The PDK used here is ASAP7 with modified .lib files: the timing, capacitance and power values were changed, while the .lef, .gds and wire RC files are unchanged. All results below are for the modified .lib, and differ from what the original PDK gives.

File: src/rtl/btn_pkg.sv
// rtl/btn_pkg.sv - shared types and helpers for the button conditioner
package btn_pkg;

    typedef enum logic {RPT_FIRST, RPT_RATE} rpt_phase_t;

    // Width holding values 0..n-1; never narrower than one bit.
    function automatic int cnt_w(input int n);
        return (n < 2) ? 1 : $clog2(n);
    endfunction

endpackage

File: src/rtl/btn_debounce_ch.sv
// rtl/btn_debounce_ch.sv - one button channel: synchroniser, stability counter,
// press/release strobes and optional auto-repeat
module btn_debounce_ch
    import btn_pkg::*;
#(
    parameter int STABLE_CYC   = 100_000,
    parameter int REPEAT_EN    = 1,
    parameter int REPEAT_DELAY = 50_000_000,
    parameter int REPEAT_RATE  = 10_000_000
) (
    input  logic clk,
    input  logic rst,
    input  logic btn_in,
    output logic btn_level,
    output logic btn_press,
    output logic btn_release,
    output logic btn_repeat
);

    localparam int CW = cnt_w(STABLE_CYC + 1);
    localparam logic [CW-1:0] CNT_LAST = CW'(STABLE_CYC - 1);

    logic          s0;
    logic          s1;
    logic [CW-1:0] cnt;
    logic          accept;

    // The synchronised input has disagreed with the level long enough to flip it.
    assign accept = (s1 != btn_level) && (cnt == CNT_LAST);

    always_ff @(posedge clk or posedge rst) begin
        if (rst) begin
            s0          <= 1'b0;
            s1          <= 1'b0;
            cnt         <= '0;
            btn_level   <= 1'b0;
            btn_press   <= 1'b0;
            btn_release <= 1'b0;
        end else begin
            s0          <= btn_in;
            s1          <= s0;
            btn_press   <= 1'b0;
            btn_release <= 1'b0;
            if (s1 == btn_level) begin
                cnt <= '0;
            end else if (accept) begin
                btn_level   <= s1;
                cnt         <= '0;
                btn_press   <= s1;
                btn_release <= ~s1;
            end else begin
                cnt <= cnt + 1'b1;
            end
        end
    end

    if (REPEAT_EN != 0) begin : g_rpt
        localparam int HMAX = (REPEAT_DELAY > REPEAT_RATE) ? REPEAT_DELAY : REPEAT_RATE;
        localparam int HW   = cnt_w(HMAX);
        localparam logic [HW-1:0] DLY_LAST  = HW'(REPEAT_DELAY - 1);
        localparam logic [HW-1:0] RATE_LAST = HW'(REPEAT_RATE - 1);

        logic [HW-1:0] hold_cnt;
        rpt_phase_t    phase;

        // An accept while the level is high is a release, so no repeat can coincide with it.
        always_ff @(posedge clk or posedge rst) begin
            if (rst) begin
                hold_cnt   <= '0;
                phase      <= RPT_FIRST;
                btn_repeat <= 1'b0;
            end else begin
                btn_repeat <= 1'b0;
                if (accept) begin
                    hold_cnt <= '0;
                    phase    <= RPT_FIRST;
                end else if (btn_level) begin
                    if (phase == RPT_FIRST && hold_cnt == DLY_LAST) begin
                        btn_repeat <= 1'b1;
                        hold_cnt   <= '0;
                        phase      <= RPT_RATE;
                    end else if (phase == RPT_RATE && hold_cnt == RATE_LAST) begin
                        btn_repeat <= 1'b1;
                        hold_cnt   <= '0;
                    end else begin
                        hold_cnt <= hold_cnt + 1'b1;
                    end
                end else begin
                    hold_cnt <= '0;
                end
            end
        end
    end else begin : g_norpt
        assign btn_repeat = 1'b0;
    end

endmodule

File: src/rtl/btn_debounce_array.sv
// rtl/btn_debounce_array.sv - N independent debounced button channels
module btn_debounce_array
    import btn_pkg::*;
#(
    parameter int N_CH         = 5,
    parameter int STABLE_CYC   = 100_000,
    parameter int REPEAT_EN    = 1,
    parameter int REPEAT_DELAY = 50_000_000,
    parameter int REPEAT_RATE  = 10_000_000
) (
    input  logic            clk,
    input  logic            rst,
    input  logic [N_CH-1:0] btn_in,
    output logic [N_CH-1:0] btn_level,
    output logic [N_CH-1:0] btn_press,
    output logic [N_CH-1:0] btn_release,
    output logic [N_CH-1:0] btn_repeat
);

    if (N_CH < 1 || STABLE_CYC < 1 || REPEAT_DELAY < 1 || REPEAT_RATE < 1) begin : g_bad_param
        $error("btn_debounce_array: all parameters must be >= 1");
    end

    for (genvar i = 0; i < N_CH; i++) begin : g_ch
        btn_debounce_ch #(
            .STABLE_CYC  (STABLE_CYC),
            .REPEAT_EN   (REPEAT_EN),
            .REPEAT_DELAY(REPEAT_DELAY),
            .REPEAT_RATE (REPEAT_RATE)
        ) u_ch (
            .clk        (clk),
            .rst        (rst),
            .btn_in     (btn_in[i]),
            .btn_level  (btn_level[i]),
            .btn_press  (btn_press[i]),
            .btn_release(btn_release[i]),
            .btn_repeat (btn_repeat[i])
        );
    end

endmodule

File: config.mk
export PLATFORM = asap7
export DESIGN_NAME = btn_debounce_array
export DESIGN_NICKNAME = d
export VERILOG_FILES = /design/src/rtl/btn_pkg.sv /design/src/rtl/btn_debounce_ch.sv /design/src/rtl/btn_debounce_array.sv
export SDC_FILE = /design/constraint.sdc
export NUM_CORES = 1
export LEC_CHECK = 0
export BUFFER_PORTS_ARGS = -buffer_cell BUFx2_ASAP7_75t_R
export CAP_MARGIN = 20
export CORE_MARGIN = 1
export CORE_UTILIZATION = 50
export CORNER = TC
export CTS_CLUSTER_DIAMETER = 30
export CTS_CLUSTER_SIZE = 20
export DETAILED_ROUTE_END_ITERATION = 8
export PLACE_DENSITY_LB_ADDON = 0.15
export SETUP_SLACK_MARGIN = 40.0
export SYNTH_ARGS = -nofsm -noshare
export SYNTH_HDL_FRONTEND = slang
export SYNTH_SLANG_ARGS = --single-unit
export TC_NLDM_LIB_FILES = /design/modified/asap7sc7p5t_AO_RVT_TT_nldm_211120.lib /design/modified/asap7sc7p5t_INVBUF_RVT_TT_nldm_220122.lib /design/modified/asap7sc7p5t_OA_RVT_TT_nldm_211120.lib /design/modified/asap7sc7p5t_SIMPLE_RVT_TT_nldm_211120.lib /design/modified/asap7sc7p5t_SEQ_RVT_TT_nldm_220123.lib
File: constraint.sdc
# times in ps, capacitances in fF
create_clock -name clk -period 800 [get_ports clk]
set_clock_uncertainty 20 [all_clocks]
set_input_delay 80 -clock clk [delete_from_list [all_inputs] [get_ports clk]]
set_output_delay 80 -clock clk [all_outputs]
set_load 1 [all_outputs]
File: asap7_excerpts/config.mk
# Excerpt of asap7/config.mk
# A value set with ?= is a default, which the design's own settings replace.
export DONT_USE_CELLS          = *x1p*_ASAP7* *xp*_ASAP7*
export DONT_USE_CELLS          += SDF* ICG*
export IO_PLACER_H             ?= M4
export IO_PLACER_V             ?= M5
export PLACE_DENSITY ?= 0.60
export MIN_ROUTING_LAYER       ?= M2
export MIN_CLK_ROUTING_LAYER   ?= M4
export MAX_ROUTING_LAYER       ?= M7
File: asap7_excerpts/tech.lef
# Excerpt of asap7/lef/asap7_tech_1x_201209.lef
LAYER M1
  TYPE ROUTING ;
  DIRECTION VERTICAL ;
  PITCH 0.036 ;
  WIDTH 0.018 ;
END M1
LAYER M2
  TYPE ROUTING ;
  DIRECTION HORIZONTAL ;
  WIDTH 0.018 ;
  PITCH 0.045 0.036 ;
END M2
LAYER M3
  TYPE ROUTING ;
  DIRECTION VERTICAL ;
  PITCH 0.036 ;
  WIDTH 0.018 ;
END M3
LAYER M4
  TYPE ROUTING ;
  DIRECTION HORIZONTAL ;
  PITCH 0.048 ;
  WIDTH 0.024 ;
END M4
LAYER M5
  TYPE ROUTING ;
  DIRECTION VERTICAL ;
  PITCH 0.048 ;
  WIDTH 0.024 ;
END M5
LAYER M6
  TYPE ROUTING ;
  DIRECTION HORIZONTAL ;
  PITCH 0.064 ;
  WIDTH 0.032 ;
END M6
LAYER M7
  TYPE ROUTING ;
  DIRECTION VERTICAL ;
  PITCH 0.064 ;
  WIDTH 0.032 ;
  TYPE ROUTING ;
  DIRECTION VERTICAL ;
END M7
# Excerpt of asap7/lef/asap7sc7p5t_28_R_1x_220121a.lef
SITE asap7sc7p5t
  CLASS CORE ;
  SIZE 0.054 BY 0.270 ;
END asap7sc7p5t
File: asap7_excerpts/setRC.tcl
# Excerpt of asap7/setRC.tcl
# Resistance in kohm and capacitance in fF, per um of wire. Final timing uses extracted values instead.
set_layer_rc -layer M2 -resistance 4.62311E-02 -capacitance 1.84542E-01
set_layer_rc -layer M3 -resistance 3.63251E-02 -capacitance 1.53955E-01
set_layer_rc -layer M4 -resistance 2.03083E-02 -capacitance 1.89434E-01
set_layer_rc -layer M5 -resistance 1.93005E-02 -capacitance 1.71593E-01
set_layer_rc -layer M6 -resistance 1.18619E-02 -capacitance 1.76146E-01
set_layer_rc -layer M7 -resistance 1.25311E-02 -capacitance 1.47030E-01
set_wire_rc -signal -resistance 3.23151E-02 -capacitance 1.73323E-01
set_wire_rc -clock -resistance 5.13971E-02 -capacitance 1.44549E-01
File: asap7_excerpts/modified/cells.lib
/* Modified .lib (not the original ASAP7 values) */
/* An excerpt, not the whole library; the values are the modified ones that the flow read. Cells:
   for some kinds of gate, the type with the most total area after synthesis of the first run. It
   also covers part of the worst setup path after layout of the first run. Some of that path's arcs
   have their delay table, with only the index points near the path's slews and loads. Further
   tables are examples, with their first few index points only. All files have the units and
   conditions of the first. Everything else is left out. */
/* /design/modified/asap7sc7p5t_AO_RVT_TT_nldm_211120.lib (modified) */
library (asap7sc7p5t_AO_RVT_TT_nldm_211120) {
  delay_model : table_lookup;
  capacitive_load_unit (1,ff);
  leakage_power_unit : "1pW";
  time_unit : "1ps";
  voltage_unit : "1V";
  nom_voltage : 0.7;
  lu_table_template (delay_template_7x7_x1) {
    variable_1 : input_net_transition;
    variable_2 : total_output_net_capacitance;
  }
  cell (AO21x1_ASAP7_75t_R) {
    area : 0.08748;
    leakage_power () {
      value : 146.813;
    }
    pin (Y) {
      direction : output;
      function : "(A1 * A2) + (B)";
      max_capacitance : 46.08;
      timing () {
        related_pin : "A1";
        timing_sense : positive_unate;
        timing_type : combinational;
        cell_rise (delay_template_7x7_x1) {
          index_1 ("5, 10");
          index_2 ("0.72, 1.44");
          values ( \
            "12.6214, 15.0986", \
            "13.46, 15.9361" \
          );
        }
      }
    }
    pin (A1) {
      direction : input;
      capacitance : 0.505983;
      rise_capacitance : 0.505983;
      fall_capacitance : 0.498206;
    }
    pin (A2) {
      direction : input;
      capacitance : 0.518718;
      rise_capacitance : 0.518718;
      fall_capacitance : 0.518345;
    }
    pin (B) {
      direction : input;
      capacitance : 0.519371;
      rise_capacitance : 0.513704;
      fall_capacitance : 0.519371;
    }
  }
}
/* /design/modified/asap7sc7p5t_INVBUF_RVT_TT_nldm_220122.lib (modified) */
library (asap7sc7p5t_INVBUF_RVT_TT_nldm_211120) {
  lu_table_template (delay_template_7x7_x1) {
    variable_1 : input_net_transition;
    variable_2 : total_output_net_capacitance;
  }
  cell (BUFx2_ASAP7_75t_R) {
    area : 0.0729;
    leakage_power () {
      value : 184.175;
    }
    pin (Y) {
      direction : output;
      function : "A";
      max_capacitance : 92.16;
      timing () {
        related_pin : "A";
        timing_sense : positive_unate;
        timing_type : combinational;
        cell_rise (delay_template_7x7_x1) {
          index_1 ("160, 320");
          index_2 ("1.44, 2.88");
          values ( \
            "38.8455, 42.1687", \
            "49.487, 53.3368" \
          );
        }
      }
    }
    pin (A) {
      direction : input;
      capacitance : 0.454137;
      rise_capacitance : 0.454137;
      fall_capacitance : 0.454095;
    }
  }
  cell (INVx1_ASAP7_75t_R) {
    area : 0.04374;
    leakage_power () {
      value : 40.4155;
    }
    pin (Y) {
      direction : output;
      function : "!A";
      max_capacitance : 46.08;
      timing () {
        related_pin : "A";
        timing_sense : negative_unate;
        timing_type : combinational;
        cell_rise (delay_template_7x7_x1) {
          index_1 ("20, 40");
          index_2 ("11.52, 23.04, 46.08");
          values ( \
            "46.2351, 84.425, 160.567", \
            "52.5109, 90.5503, 166.984" \
          );
        }
      }
    }
    pin (A) {
      direction : input;
      capacitance : 0.52074;
      rise_capacitance : 0.52074;
      fall_capacitance : 0.520503;
    }
  }
}
/* /design/modified/asap7sc7p5t_OA_RVT_TT_nldm_211120.lib (modified) */
library (asap7sc7p5t_OA_RVT_TT_nldm_211120) {
  lu_table_template (delay_template_7x7_x1) {
    variable_1 : input_net_transition;
    variable_2 : total_output_net_capacitance;
  }
  cell (OAI21x1_ASAP7_75t_R) {
    area : 0.11664;
    leakage_power () {
      value : 158.296;
    }
    pin (Y) {
      direction : output;
      function : "(!A1 * !A2) + (!B)";
      max_capacitance : 46.08;
      timing () {
        related_pin : "A1";
        timing_sense : negative_unate;
        timing_type : combinational;
        cell_rise (delay_template_7x7_x1) {
          index_1 ("5, 10, 20");
          index_2 ("0.72, 1.44");
          values ( \
            "7.85202, 10.0179", \
            "9.00494, 11.1925", \
            "11.3964, 13.6975" \
          );
        }
      }
    }
    pin (A1) {
      direction : input;
      capacitance : 1.22364;
      rise_capacitance : 1.22364;
      fall_capacitance : 1.20676;
    }
    pin (A2) {
      direction : input;
      capacitance : 1.04775;
      rise_capacitance : 1.04775;
      fall_capacitance : 1.04766;
    }
    pin (B) {
      direction : input;
      capacitance : 1.37576;
      rise_capacitance : 1.37341;
      fall_capacitance : 1.37576;
    }
  }
}
/* /design/modified/asap7sc7p5t_SIMPLE_RVT_TT_nldm_211120.lib (modified) */
library (asap7sc7p5t_SIMPLE_RVT_TT_nldm_211120) {
  lu_table_template (delay_template_7x7_x1) {
    variable_1 : input_net_transition;
    variable_2 : total_output_net_capacitance;
  }
  power_lut_template (power_template_7x7_x1) {
    variable_1 : input_transition_time;
    variable_2 : total_output_net_capacitance;
  }
  cell (AND3x1_ASAP7_75t_R) {
    area : 0.08748;
    leakage_power () {
      value : 100.76;
    }
    pin (Y) {
      direction : output;
      function : "(A * B * C)";
      max_capacitance : 46.08;
      timing () {
        related_pin : "A";
        timing_sense : positive_unate;
        timing_type : combinational;
        cell_rise (delay_template_7x7_x1) {
          index_1 ("5, 10");
          index_2 ("0.72, 1.44, 2.88");
          values ( \
            "15.9893, 18.7505, 23.4726", \
            "16.9353, 19.731, 24.3988" \
          );
        }
      }
      internal_power () {
        related_pin : "C";
        rise_power (power_template_7x7_x1) {
          index_1 ("5, 10, 20");
          index_2 ("0.72, 1.44, 2.88");
          values ( \
            "0.0942268, 0.0983371, 0.102755", \
            "0.0911282, 0.0950502, 0.0994945", \
            "0.0865602, 0.0901185, 0.0923262" \
          );
        }
      }
    }
    pin (A) {
      direction : input;
      capacitance : 0.613345;
      rise_capacitance : 0.612666;
      fall_capacitance : 0.613345;
    }
    pin (B) {
      direction : input;
      capacitance : 0.575136;
      rise_capacitance : 0.575136;
      fall_capacitance : 0.562745;
    }
    pin (C) {
      direction : input;
      capacitance : 0.574382;
      rise_capacitance : 0.574382;
      fall_capacitance : 0.560848;
    }
  }
  cell (NAND2x1_ASAP7_75t_R) {
    area : 0.08748;
    leakage_power () {
      value : 121.343;
    }
    pin (Y) {
      direction : output;
      function : "(!A) + (!B)";
      max_capacitance : 46.08;
      timing () {
        related_pin : "A";
        timing_sense : negative_unate;
        timing_type : combinational;
        cell_rise (delay_template_7x7_x1) {
          index_1 ("5, 10");
          index_2 ("0.72, 1.44");
          values ( \
            "7.78283, 10.006", \
            "9.06937, 11.3655" \
          );
        }
      }
    }
    pin (A) {
      direction : input;
      capacitance : 0.742637;
      rise_capacitance : 0.742637;
      fall_capacitance : 0.715478;
    }
    pin (B) {
      direction : input;
      capacitance : 0.742748;
      rise_capacitance : 0.741632;
      fall_capacitance : 0.742748;
    }
  }
  cell (NOR2x1_ASAP7_75t_R) {
    area : 0.08748;
    leakage_power () {
      value : 77.9597;
    }
    pin (Y) {
      direction : output;
      function : "(!A * !B)";
      max_capacitance : 46.08;
      timing () {
        related_pin : "A";
        timing_sense : negative_unate;
        timing_type : combinational;
        cell_rise (delay_template_7x7_x1) {
          index_1 ("5, 10, 20");
          index_2 ("0.72, 1.44, 2.88");
          values ( \
            "7.12204, 9.27502, 13.5164", \
            "8.27587, 10.4459, 14.7093", \
            "10.1078, 12.5224, 16.8088" \
          );
        }
      }
    }
    pin (A) {
      direction : input;
      capacitance : 1.17159;
      rise_capacitance : 1.12758;
      fall_capacitance : 1.17159;
    }
    pin (B) {
      direction : input;
      capacitance : 1.1901;
      rise_capacitance : 1.1901;
      fall_capacitance : 1.18721;
    }
  }
  cell (OR4x1_ASAP7_75t_R) {
    area : 0.10206;
    leakage_power () {
      value : 87.0504;
    }
    pin (Y) {
      direction : output;
      function : "(A) + (B) + (C) + (D)";
      max_capacitance : 46.08;
      timing () {
        related_pin : "A";
        timing_sense : positive_unate;
        timing_type : combinational;
        cell_rise (delay_template_7x7_x1) {
          index_1 ("5, 10, 20");
          index_2 ("0.72, 1.44");
          values ( \
            "7.693, 9.44045", \
            "8.6591, 10.3983", \
            "10.3206, 12.0608" \
          );
        }
      }
    }
    pin (A) {
      direction : input;
      capacitance : 0.602137;
      rise_capacitance : 0.602137;
      fall_capacitance : 0.598423;
    }
    pin (B) {
      direction : input;
      capacitance : 0.557374;
      rise_capacitance : 0.546485;
      fall_capacitance : 0.557374;
    }
    pin (C) {
      direction : input;
      capacitance : 0.553255;
      rise_capacitance : 0.542399;
      fall_capacitance : 0.553255;
    }
    pin (D) {
      direction : input;
      capacitance : 0.572904;
      rise_capacitance : 0.56034;
      fall_capacitance : 0.572904;
    }
  }
  cell (TIEHIx1_ASAP7_75t_R) {
    area : 0.04374;
    leakage_power () {
      value : 0.780381;
    }
    pin (H) {
      direction : output;
      function : "1";
    }
  }
  cell (XOR2x2_ASAP7_75t_R) {
    area : 0.16038;
    leakage_power () {
      value : 354.157;
    }
    pin (Y) {
      direction : output;
      function : "(A * !B) + (!A * B)";
      max_capacitance : 92.16;
      timing () {
        related_pin : "A";
        timing_sense : positive_unate;
        timing_type : combinational;
        when : "!B";
        cell_rise (delay_template_7x7_x1) {
          index_1 ("5, 10");
          index_2 ("1.44, 2.88");
          values ( \
            "16.5741, 19.385", \
            "17.442, 20.251" \
          );
        }
      }
      internal_power () {
        related_pin : "B";
        when : "!A";
        rise_power (power_template_7x7_x1) {
          index_1 ("5, 10, 20");
          index_2 ("1.44, 2.88, 5.76");
          values ( \
            "0.23371, 0.241019, 0.250362", \
            "0.230402, 0.238115, 0.247588", \
            "0.227112, 0.23398, 0.239481" \
          );
        }
      }
    }
    pin (A) {
      direction : input;
      capacitance : 0.755086;
      rise_capacitance : 0.688101;
      fall_capacitance : 0.755086;
    }
    pin (B) {
      direction : input;
      capacitance : 0.797065;
      rise_capacitance : 0.797065;
      fall_capacitance : 0.790756;
    }
  }
}
/* /design/modified/asap7sc7p5t_SEQ_RVT_TT_nldm_220123.lib (modified) */
library (asap7sc7p5t_SEQ_RVT_TT_nldm_220123) {
  lu_table_template (delay_template_7x7) {
    variable_1 : input_net_transition;
    variable_2 : total_output_net_capacitance;
  }
  power_lut_template (passive_power_template_7x1) {
    variable_1 : input_transition_time;
  }
  cell (DFFASRHQNx1_ASAP7_75t_R) {
    area : 0.37908;
    leakage_power () {
      value : 285.669;
    }
    pin (QN) {
      direction : output;
      function : "IQN";
      max_capacitance : 46.08;
      timing () {
        related_pin : "CLK";
        timing_sense : non_unate;
        timing_type : rising_edge;
        cell_fall (delay_template_7x7) {
          index_1 ("10, 20");
          index_2 ("2.88, 5.76");
          values ( \
            "51.0196, 60.9571", \
            "53.5066, 63.4459" \
          );
        }
      }
    }
    pin (CLK) {
      direction : input;
      capacitance : 0.439754;
      rise_capacitance : 0.439754;
      fall_capacitance : 0.438041;
      internal_power () {
        when : "(!D * !RESETN * !SETN * !QN)";
        rise_power (passive_power_template_7x1) {
          index_1 ("5, 10, 20");
          values ( \
            "0.312406, 0.309006, 0.303297" \
          );
        }
      }
    }
    pin (D) {
      direction : input;
      capacitance : 0.533595;
      rise_capacitance : 0.533595;
      fall_capacitance : 0.530817;
    }
    pin (RESETN) {
      direction : input;
      capacitance : 0.7028;
      rise_capacitance : 0.7028;
      fall_capacitance : 0.700458;
    }
    pin (SETN) {
      direction : input;
      capacitance : 1.02548;
      rise_capacitance : 1.02338;
      fall_capacitance : 1.02548;
    }
    ff (IQN,IQNN) {
      clear : "!SETN";
      clocked_on : "CLK";
      next_state : "!D";
      preset : "!RESETN";
    }
  }
}
The following results are with the modified .lib, not the original.
* Use of the excerpt's cells after synthesis of the first run
** Instances and area
- DFFASRHQNx1 :: number 250, area 94.770 µm²
- AND3x1 :: number 121, area 10.585 µm²
- XOR2x2 :: number 52, area 8.340 µm²
- NAND2x1 :: number 94, area 8.223 µm²
- OR4x1 :: number 73, area 7.450 µm²
- OAI21x1 :: number 56, area 6.532 µm²
- BUFx2 :: number 67, area 4.884 µm²
- INVx1 :: number 102, area 4.461 µm²
- NOR2x1 :: number 18, area 1.575 µm²
- AO21x1 :: number 9, area 0.787 µm²
- TIEHIx1 :: number 1, area 0.044 µm²
- other types (24) :: number 355, area 37.456 µm²
- total :: number 1198, area 185.108 µm²

* Worst setup path after layout of the first run, arc by arc
Loads are pin plus wire capacitance. Wire resistance can move a delay away from a plain table lookup.
** Start of the path
- Path kind :: flip-flop to output port
- Clock arrival at the launching flip-flop :: 76.6 ps
** Arcs
- DFFASRHQNx1 :: arc CLK->QN, edge in and out rise->fall, input wire delay 0.0 ps, input transition 19.6 ps, fanout 5, output load 4.51 fF, cell delay 58.9 ps, arrival at the output 135.5 ps
- INVx1 :: arc A->Y, edge in and out fall->rise, input wire delay 0.3 ps, input transition 37.8 ps, fanout 29, output load 21.28 fF, cell delay 82.3 ps, arrival at the output 218.1 ps
- BUFx2 :: arc A->Y, edge in and out rise->rise, input wire delay 4.1 ps, input transition 168.4 ps, fanout 1, output load 1.12 fF, cell delay 38.6 ps, arrival at the output 260.8 ps
** End of the path
- Arrival time :: 260.9 ps
- Required time :: 700.0 ps
- Slack :: 439.1 ps

The following results are with the modified .lib, not the original.
==> results_dict.tcl, run 1 <==
set metrics [dict create \
    wl_m3_um 1415 \
    arrival_ps 261 \
    r2r_start "g_ch[2].u_ch.g_rpt.hold_cnt[0]" \
    area_growth_pct 8.081 \
    avgSynthCellArea_um2 0.1545 \
    finalWirelength_um 2848 \
    status "finished, final reports clean" \
    cap_violations 0 \
    leakage_nw 142.6 \
    n_fill_cell 1936 \
    route.detailed.drc 0 \
    grt_pass1_wl_um 4876 \
    grt-ovfl-total 0 \
    finalInstanceArea_um2 200.1 \
    cp-start-kind "flop" \
    cts.sinks 250 \
    hold_buffers 10 \
    synth_most_common_cell "DFFASRHQNx1" \
    post-route-period-util 0.4511 \
    place_congestion 0.5386 \
    yosys.area.top_type_share 0.5120 \
    hpwl_um 1913 \
    grt_usage 0.07673 \
    cts_setup_buffers 0 \
    core_area_um2 362.3 \
    max_freq_mhz 2771 \
    nNetsFinal 1432 \
    ant_nets 0 \
    ys_warn_count 1 \
    power.switching_uw 127.0 \
    drive_gt1_frac 0.1698 \
    netSwitchingFraction 0.2590 \
    multi_input_area_um2 79.32 \
    end_kind "primary output" \
    drtIter0Drc 334 \
    synthTopCellsByCount "DFFASRHQNx1 (250), AND3x1 (121), INVx1 (102)" \
    htree_levels 1 \
    power.share.clock 0.446 \
    wl_per_cell_um 1.820 \
    cts_buffers 16 \
    setup_viol 0 \
    dp_slack_ps 520.0 \
    setup_ws_ps 439.1 \
    async_reset_ff_frac 1.000 \
    r2r_end "g_ch[2].u_ch.g_rpt.hold_cnt[21]" \
    dpl_cell_area_um2 196.3 \
    dieArea_um2 451.1 \
    cts_tree "done" \
    vias 11430 \
    rsz0062_at_grt "false" \
    p_comb_frac 0.053 \
    yosysTopAreaCell "DFFASRHQNx1" \
    cp_max_fo 29 \
    first_pass_iters 4 \
    synth-seq-cells 250 \
    slew_violations 0 \
    m2_length_um 1212 \
    power_density_nw_per_um2 2452 \
    syn_inst 1198 \
    synth_area_um2 185.1 \
    diodes 0 \
    finalHoldViolCount 0 \
    cts_resized 0 \
    seq_area_um2 94.77 \
    min_path_type "input port to async pin" \
    worst_pin_slew_ps 253.3 \
    ys_seq_area_frac 0.5120 \
    initial_utilization 0.5109 \
    grt_pass1_vias 10520 \
    portBuffers 26 \
    p_seq_frac 0.501 \
    synth_ff_type "DFFASRHQNx1" \
    rows 70 \
    clock_tree.root_cell "BUFx4" \
    peakVddDrop_mv 1.371 \
    dieWidth_um 21.24 \
    clock_latency_ps 78 \
    synth.area.top_cells "DFFASRHQNx1 (51%), AND3x1 (5.7%), XOR2x2 (4.5%)" \
    fp.dieH_um 21.24 \
    vias_per_cell 7.305 \
    rrSetupSlack_ps 518 \
    grt_start_max_net_pins 148 \
    fin_crit_ps 360.9 \
    routed-wl-m4_um 165 \
    maxSlewHeadroom 0.2086 \
    reg2reg_depth 5 \
    cts_max_path_buffers 3 \
    synth_cell_type_count 35 \
    clk_pin_slew_ps 20 \
    internal-power_uw 363.4 \
    critical_path_class "flop to primary output" \
    tns_ps 0 \
    pin_count 27 \
    required_ps 700 \
]
cell usage in the layout, fill, tap and decap left out, types with 2 or more instances in the layout:
master and count:
AND2x2 33, AND2x4 10, AND3x1 121, AND3x2 9
AND4x1 67, AND5x1 19, AO21x1 9, AOI211x1 2
AOI21x1 6, AOI221x1 2, BUFx2 36, BUFx4 3
BUFx6f 3, BUFx8 14, DFFASRHQNx1 250, INVx1 101
NAND2x1 94, NOR2x1 18, NOR3x1 9, OA211x2 8
OA21x2 7, OAI21x1 56, OR2x2 46, OR3x1 80
OR4x1 73, OR5x1 23, TIEHIx1 250, XNOR2x2 14
XOR2x2 52
per-layer routing:
metal / GRT usage / vias up / part of all wire
M1: - / 4356 / -
M2: 0.1960 / 6589 / 0.43
M3: 0.1566 / 446 / 0.50
M4: 0.01120 / 42 / 0.058
M5: 0.01211 / 0 / 0.019
M6: 0 / 0 / 0
M7: 0 / - / 0
logic make-up after synthesis:
group           Yosys count  share of synthesized area
xor+xnor                 66                    0.05718
simple gates            602                     0.3095
compound gates           96                    0.06175
flops                   250                     0.5120
buf+inv                 183                    0.05931
other cells               1                  0.0002363
sequential cells by signal, summed over array words and instances (netlist names):
| signal | count |
|---|---|
| g_ch.u_ch.g_rpt.hold_cnt | 130 |
| g_ch.u_ch.cnt | 85 |
| g_ch.u_ch.btn_level | 5 |
| g_ch.u_ch.btn_press | 5 |
| g_ch.u_ch.btn_release | 5 |
| g_ch.u_ch.btn_repeat | 5 |
| g_ch.u_ch.g_rpt.phase | 5 |
| g_ch.u_ch.s0 | 5 |
| g_ch.u_ch.s1 | 5 |
how the worst max path moves through the flow:
stage | start | endpoint | slack [ps] | cells past startpoint
final | g_ch[4].u_ch.btn_level | btn_level[4] | 439 | 2
after global routing | g_ch[4].u_ch.btn_level | btn_level[4] | 425 | 2
after CTS | g_ch[4].u_ch.btn_level | btn_level[4] | 436 | 2
after detailed placement | g_ch[2].u_ch.g_rpt.hold_cnt[0] | g_ch[2].u_ch.g_rpt.hold_cnt[21] | 520 | 5
after global placement | g_ch[2].u_ch.g_rpt.hold_cnt[0] | g_ch[2].u_ch.g_rpt.hold_cnt[21] | 522 | 5
after floorplan | rst | g_ch[0].u_ch.btn_level | 144 | 1
critical path: stages (launching register included):
cell and delay [ps]:
DFFASRHQNx1 59, INVx1 82, BUFx2 39
per-stage QoR:
stage,util,power [mW],hold WS [ps],instances
2_1_floorplan,-,0.2749,13.77,1447
3_3_place_gp,0.5402,0.2775,14.16,1534
3_5_place_dp,0.5417,0.2776,14.43,1537
4_1_cts,0.5522,0.4955,8.477,1565
5_1_grt,0.5522,0.5074,4.956,1565
6_report,0.5522,0.4905,5.551,1565
layout make-up:
type / instances / share of cell area
repair buffers: 41 / 0.01691
multi-input cells: 764 / 0.3964
inverters: 102 / 0.02252
clock buffers: 17 / 0.01377
tie cells: 250 / 0.05466
well taps: 140 / 0.02041
clock inverters: 1 / 0.001603
flip-flops and latches: 250 / 0.4737
power by group through the flow:
stage / registers (mW) / clock network [mW] / logic (mW)
4_1_cts: 0.246 / 0.224 / 0.0259
5_1_grt: 0.246 / 0.233 / 0.0283
3_3_place_gp: 0.253 / 0 / 0.0246
2_1_floorplan: 0.252 / 0 / 0.0225
6_report: 0.246 / 0.219 / 0.0260
3_5_place_dp: 0.253 / 0 / 0.0246
Power figures use the tool's default switching activity.
==> run 2, diff against run 1 <==
Clock period 800 ps to 330 ps, I/O delays scaled along.
The following results are with the modified .lib, not the original.
==> run 2 against run 1 <==
Net effect:
- critical path depth increased by 4
- clock-buffer cell count unchanged
- non-clock buffer count is 24 higher
- largest power group unchanged
- core utilization up 0.56 points
- final cell count is 1.5% higher
- register-to-register slack lost 470 ps
- first-iteration DRC count fell by 8.7%
- flip-flop and latch count is the same
- die area did not move
- worst hold slack worse by 2.8 ps
==> results_dict.tcl, run 2 (synthesis results as in run 1) <==
set metrics [dict create \
    wl_per_cell_um 1.809 \
    grt-ovfl-total 0 \
    tns_ps 0 \
    pin_count 27 \
    portBuffers 26 \
    min_path_type "input port to async pin" \
    cts.sinks 250 \
    dp.cells 1542 \
    dieWidth_um 21.24 \
    arrival_ps 328 \
    cp-start-kind "flop" \
    finalHoldViolCount 0 \
    hold_ws_ps 2.744 \
    path_cells "OR4x1 > OR4x1 > OR5x1 > OA211x2 > BUFx3 > AND3x1" \
    clock_tree.root_cell "BUFx4" \
    stdcell_count 1589 \
    rows 70 \
    max_stage_delay_ps 59 \
    fin_crit_ps 279.2 \
    fp.dieH_um 21.24 \
    hpwl_um 1942 \
    p_comb_frac 0.059 \
    cts_buffers 16 \
    nNetsFinal 1456 \
    r2r_start "g_ch[2].u_ch.g_rpt.hold_cnt[0]" \
    internal-power_uw 888.0 \
    post-route-period-util 0.8459 \
    final_cell_mix "DFFASRHQNx1 (250), TIEHIx1 (250), AND3x1 (121), INVx1 (101), NAND2x1 (94)" \
    cts_max_path_buffers 3 \
    status "finished, final reports clean" \
    vias 11470 \
    clock_latency_ps 78 \
    grt_pass1_vias 10620 \
    largest_reg_flops 130 \
    critPathSlowestCell "DFFASRHQNx1" \
    cts_tree "done" \
    setup_viol 0 \
    p_seq_frac 0.497 \
    htree_levels 1 \
    cpMostUsedCell "OR4x1" \
    regMostFlops "g_ch.u_ch.g_rpt.hold_cnt" \
    core_area_um2 362.3 \
    rrSetupSlack_ps 51 \
    cts_resized 0 \
    slew_violations 0 \
    maxSlewHeadroom 0.5555 \
    rsz0062_at_grt "false" \
    power.share.clock 0.444 \
    first_pass_iters 4 \
    worst_pin_slew_ps 142.3 \
    leakage_nw 145.6 \
    power_density_nw_per_um2 5937 \
    clk_pin_slew_ps 21 \
    hold_buffers 29 \
    end_kind "flop" \
    max_freq_mhz 3582 \
    peakVddDrop_mv 2.919 \
    grt_usage 0.07624 \
    finalWirelength_um 2875 \
    cap_violations 0 \
    required_ps 379 \
    r2r_end "g_ch[2].u_ch.g_rpt.hold_cnt[2]" \
    power_mw 1.200 \
    initial_utilization 0.5109 \
    place_congestion 0.5433 \
    grt_start_max_net_pins 58 \
    drive_gt1_frac 0.1836 \
    cp_max_fo 19 \
    area_growth_pct 9.168 \
    diodes 0 \
    route.detailed.drc 0 \
    netSwitchingFraction 0.2597 \
    dieArea_um2 451.1 \
    top_regs "g_ch.u_ch.g_rpt.hold_cnt: 130 flops, g_ch.u_ch.cnt: 85 flops" \
    ant_nets 0 \
    cts_setup_buffers 0 \
    drtIter0Drc 305 \
    power.switching_uw 311.6 \
    grt_pass1_wl_um 4857 \
    utilization 0.5577 \
    critical_path_class "flop to flop" \
    vias_per_cell 7.218 \
    reg2reg_depth 6 \
]
## run 2: worst max-delay path: cells and delay by family (launching register included)
kind	cells	cell delay [ps]
AO/OA/AOI/OAI	1	48
buffers and inverters	1	34
AND/OR/NAND/NOR	4	108
flip-flops	1	59
## run 2: layer usage
metal	wire length, um	GRT usage
M7	0	0
M2	1191	0.1917
M6	0	0
M4	173	0.01291
M3	1466	0.1576
M5	43	0.01041
## run 2: how the worst max path moves through the flow
stage,slack (ps),endpoint,depth (start not counted),startpoint
after floorplan,87,g_ch[2].u_ch.g_rpt.hold_cnt[14],7,g_ch[2].u_ch.g_rpt.hold_cnt[0]
after global placement,58,g_ch[2].u_ch.g_rpt.hold_cnt[1],6,g_ch[2].u_ch.g_rpt.hold_cnt[0]
after detailed placement,55,g_ch[2].u_ch.g_rpt.hold_cnt[1],6,g_ch[2].u_ch.g_rpt.hold_cnt[0]
after CTS,50,g_ch[2].u_ch.g_rpt.hold_cnt[2],6,g_ch[2].u_ch.g_rpt.hold_cnt[0]
after global routing,43,g_ch[2].u_ch.g_rpt.hold_cnt[2],6,g_ch[2].u_ch.g_rpt.hold_cnt[0]
final,51,g_ch[2].u_ch.g_rpt.hold_cnt[2],6,g_ch[2].u_ch.g_rpt.hold_cnt[0]
## run 2: layout make-up
| cell class | count | area [um^2] |
|---|---|---|
| fillers | 1951 | 160.2 |
| flip-flops and latches | 250 | 94.77 |
| multi-input cells | 764 | 79.32 |
| tie cells | 250 | 10.94 |
| repair buffers | 65 | 5.380 |
| inverters | 102 | 4.520 |
| well taps | 140 | 4.082 |
| clock buffers | 17 | 2.756 |
| clock inverters | 1 | 0.3208 |
## run 2: through the flow
step	instance area, um^2	worst slack [ps]
6_report	202.1	50.84
4_1_cts	202.1	49.79
5_1_grt	202.1	43.39
3_5_place_dp	196.9	54.78
3_3_place_gp	196.5	57.72
2_1_floorplan	196.0	86.78
## run 2: power groups by stage
stage	Combinational (mW)	Clock, mW	Sequential [mW]
finish	0.0713	0.533	0.596
global route	0.0771	0.566	0.596
CTS	0.0711	0.543	0.596
detailed placement	0.0626	0	0.613
global placement	0.0624	0	0.613
floorplan	0.0546	0	0.611
==> run 3, diff against run 2 <==
Clock period 330 ps to 250 ps, I/O delays scaled along.
The following results are with the modified .lib, not the original.
==> run 3 against run 2 <==
Net effect:
- core utilization grew 7.0 points
- clock power rose by 32%
- register-to-register slack worse by 35 ps
- design area is 13% higher
- non-clock buffer count is 235 higher
- largest power group unchanged
==> results_dict.tcl, run 3 (synthesis results as in run 1) <==
set metrics [dict create \
    hpwl_um 2044 \
    initial_utilization 0.5109 \
    status "finished, final reports clean" \
    path_cells "BUFx3 > NAND2x2 > OR4x1 > OA33x2 > OA211x2 > BUFx6f > AND2x4" \
    vias 12840 \
    grt_pass1_vias 11790 \
    grt_usage 0.08848 \
    grt_start_max_net_pins 44 \
    top_regs "g_ch.u_ch.g_rpt.hold_cnt: 130 flops, g_ch.u_ch.cnt: 85 flops" \
    wl_m3_um 1790 \
    stdcell_count 1829 \
    slew_violations 0 \
    min_path_type "input port to async pin" \
    cts.sinks 250 \
    leakage_nw 222.4 \
    ant_nets 0 \
    dieArea_um2 451.1 \
    max_stage_delay_ps 52 \
    drtIter0Drc 249 \
    worst_pin_slew_ps 165.7 \
    clock_tree.root_cell "BUFx4" \
    peakVddDrop_mv 4.118 \
    route.detailed.drc 0 \
    drive_gt1_frac 0.3203 \
    netSwitchingFraction 0.2603 \
    p_seq_frac 0.487 \
    cp_max_fo 8 \
    regMostFlops "g_ch.u_ch.g_rpt.hold_cnt" \
    pin_count 27 \
    post-route-period-util 0.9355 \
    cts_tree "done" \
    internal-power_mw 1.189 \
    portBuffers 26 \
    critical_path_class "flop to flop" \
    m2_length_um 1285 \
    cts_buffers 16 \
    clock_latency_ps 79 \
    maxSlewHeadroom 0.4823 \
    seq_area_um2 94.77 \
    power_density_nw_per_um2 7062 \
    nNetsFinal 1696 \
    finalHoldViolCount 0 \
    clk_pin_slew_ps 19 \
    rows 70 \
    dpl_cell_area_um2 203.2 \
    max_freq_mhz 4276 \
    first_pass_iters 4 \
    place_congestion 0.5588 \
    tns_ps 0 \
    fin_crit_ps 233.9 \
    multi_input_area_um2 82.13 \
    largest_reg_flops 130 \
    dp.cells 1600 \
    cts_max_path_buffers 3 \
    arrival_ps 288 \
    cp-start-kind "flop" \
    routed-wl-m4_um 252 \
    required_ps 304 \
    setup_viol 0 \
    final_cell_mix "DFFASRHQNx1 (250), TIEHIx1 (250), BUFx3 (200), AND3x1 (120), INVx1 (96)" \
    diodes 0 \
    htree_levels 1 \
    power.share.clock 0.439 \
    finalInstanceArea_um2 227.6 \
    utilization 0.6282 \
    power.switching_uw 418.4 \
    area_growth_pct 22.96 \
    r2r_start "g_ch[2].u_ch.g_rpt.hold_cnt[9]" \
    wl_per_cell_um 1.851 \
    grt_pass1_wl_um 5517 \
    grt-ovfl-total 0 \
    finalWirelength_um 3386 \
    power_mw 1.607 \
    p_comb_frac 0.074 \
    fp.dieH_um 21.24 \
    vias_per_cell 7.022 \
    critPathSlowestCell "DFFASRHQNx1" \
    dieWidth_um 21.24 \
    cap_violations 0 \
    n_fill_cell 1868 \
    cp-startpoint "g_ch[2].u_ch.g_rpt.hold_cnt[9]" \
    end_kind "flop" \
    core_area_um2 362.3 \
    rsz0062_at_grt "true" \
]
-- run 3: layer usage --
metal	track usage	up-vias	part of all wire
M1	-	4893	-
M2	0.2101	7302	0.38
M3	0.1940	592	0.53
M4	0.01386	57	0.074
M5	0.01202	0	0.017
M6	0	0	0
M7	0	-	0
-- run 3: power by group through the flow --
stage                     registers, mW  logic, mW  clock network, mW
after global placement            0.807     0.0916                  0
final                             0.782      0.119              0.706
after floorplan                   0.807     0.0725                  0
after global routing              0.782      0.127              0.748
after CTS                         0.782      0.117              0.715
after detailed placement          0.807     0.0921                  0
-- run 3: area by class of cell --
| cell class | instances | area share |
|---|---|---|
| flip-flops and latches | 250 | 0.4164 |
| inverters | 102 | 0.02018 |
| repair buffers | 300 | 0.1231 |
| well taps | 140 | 0.01794 |
| clock inverters | 1 | 0.001409 |
| tie cells | 250 | 0.04804 |
| clock buffers | 17 | 0.01211 |
| multi-input cells | 769 | 0.3608 |
-- run 3: repair_timing --
action	in CTS	in global routing
setup buffers	116	45
setup endpoints to repair	159	124
resized for setup	53	26
hold buffers	34	0
gates cloned	15	1
pin swaps	75	65
endpoints found under the hold margin	255	0
-- run 3: through the flow --
step / setup WS, ps / hold slack [ps]
finish: 16.13 / 2.157
floorplan: 7.054 / -2.678
global placement: 17.47 / 10.88
global route: 13.54 / 0.9256
CTS: 20.62 / 0.5933
detailed placement: 15.18 / 10.96
-- run 3: final timing paths --
kind	to	slack [ps]	depth (start not counted)
setup / recovery	g_ch[2].u_ch.g_rpt.hold_cnt[17]	16	7
hold / removal	g_ch[2].u_ch.g_rpt.hold_cnt[7]	2	6
setup reg to reg	g_ch[2].u_ch.g_rpt.hold_cnt[17]	16	7
hold reg to reg	g_ch[2].u_ch.s1	13	1
max in group asynchronous	g_ch[0].u_ch.cnt[8]	132	6
min in group clk	g_ch[2].u_ch.s1	13	1
-- run 3: critical path: cells and delay by family (launching register included) --
family                 cells  cell delay [ps]
AOI/OAI and AO/OA          2               69
buffers and inverters      2               44
DFF                        1               52
and+or+nand+nor            3               42
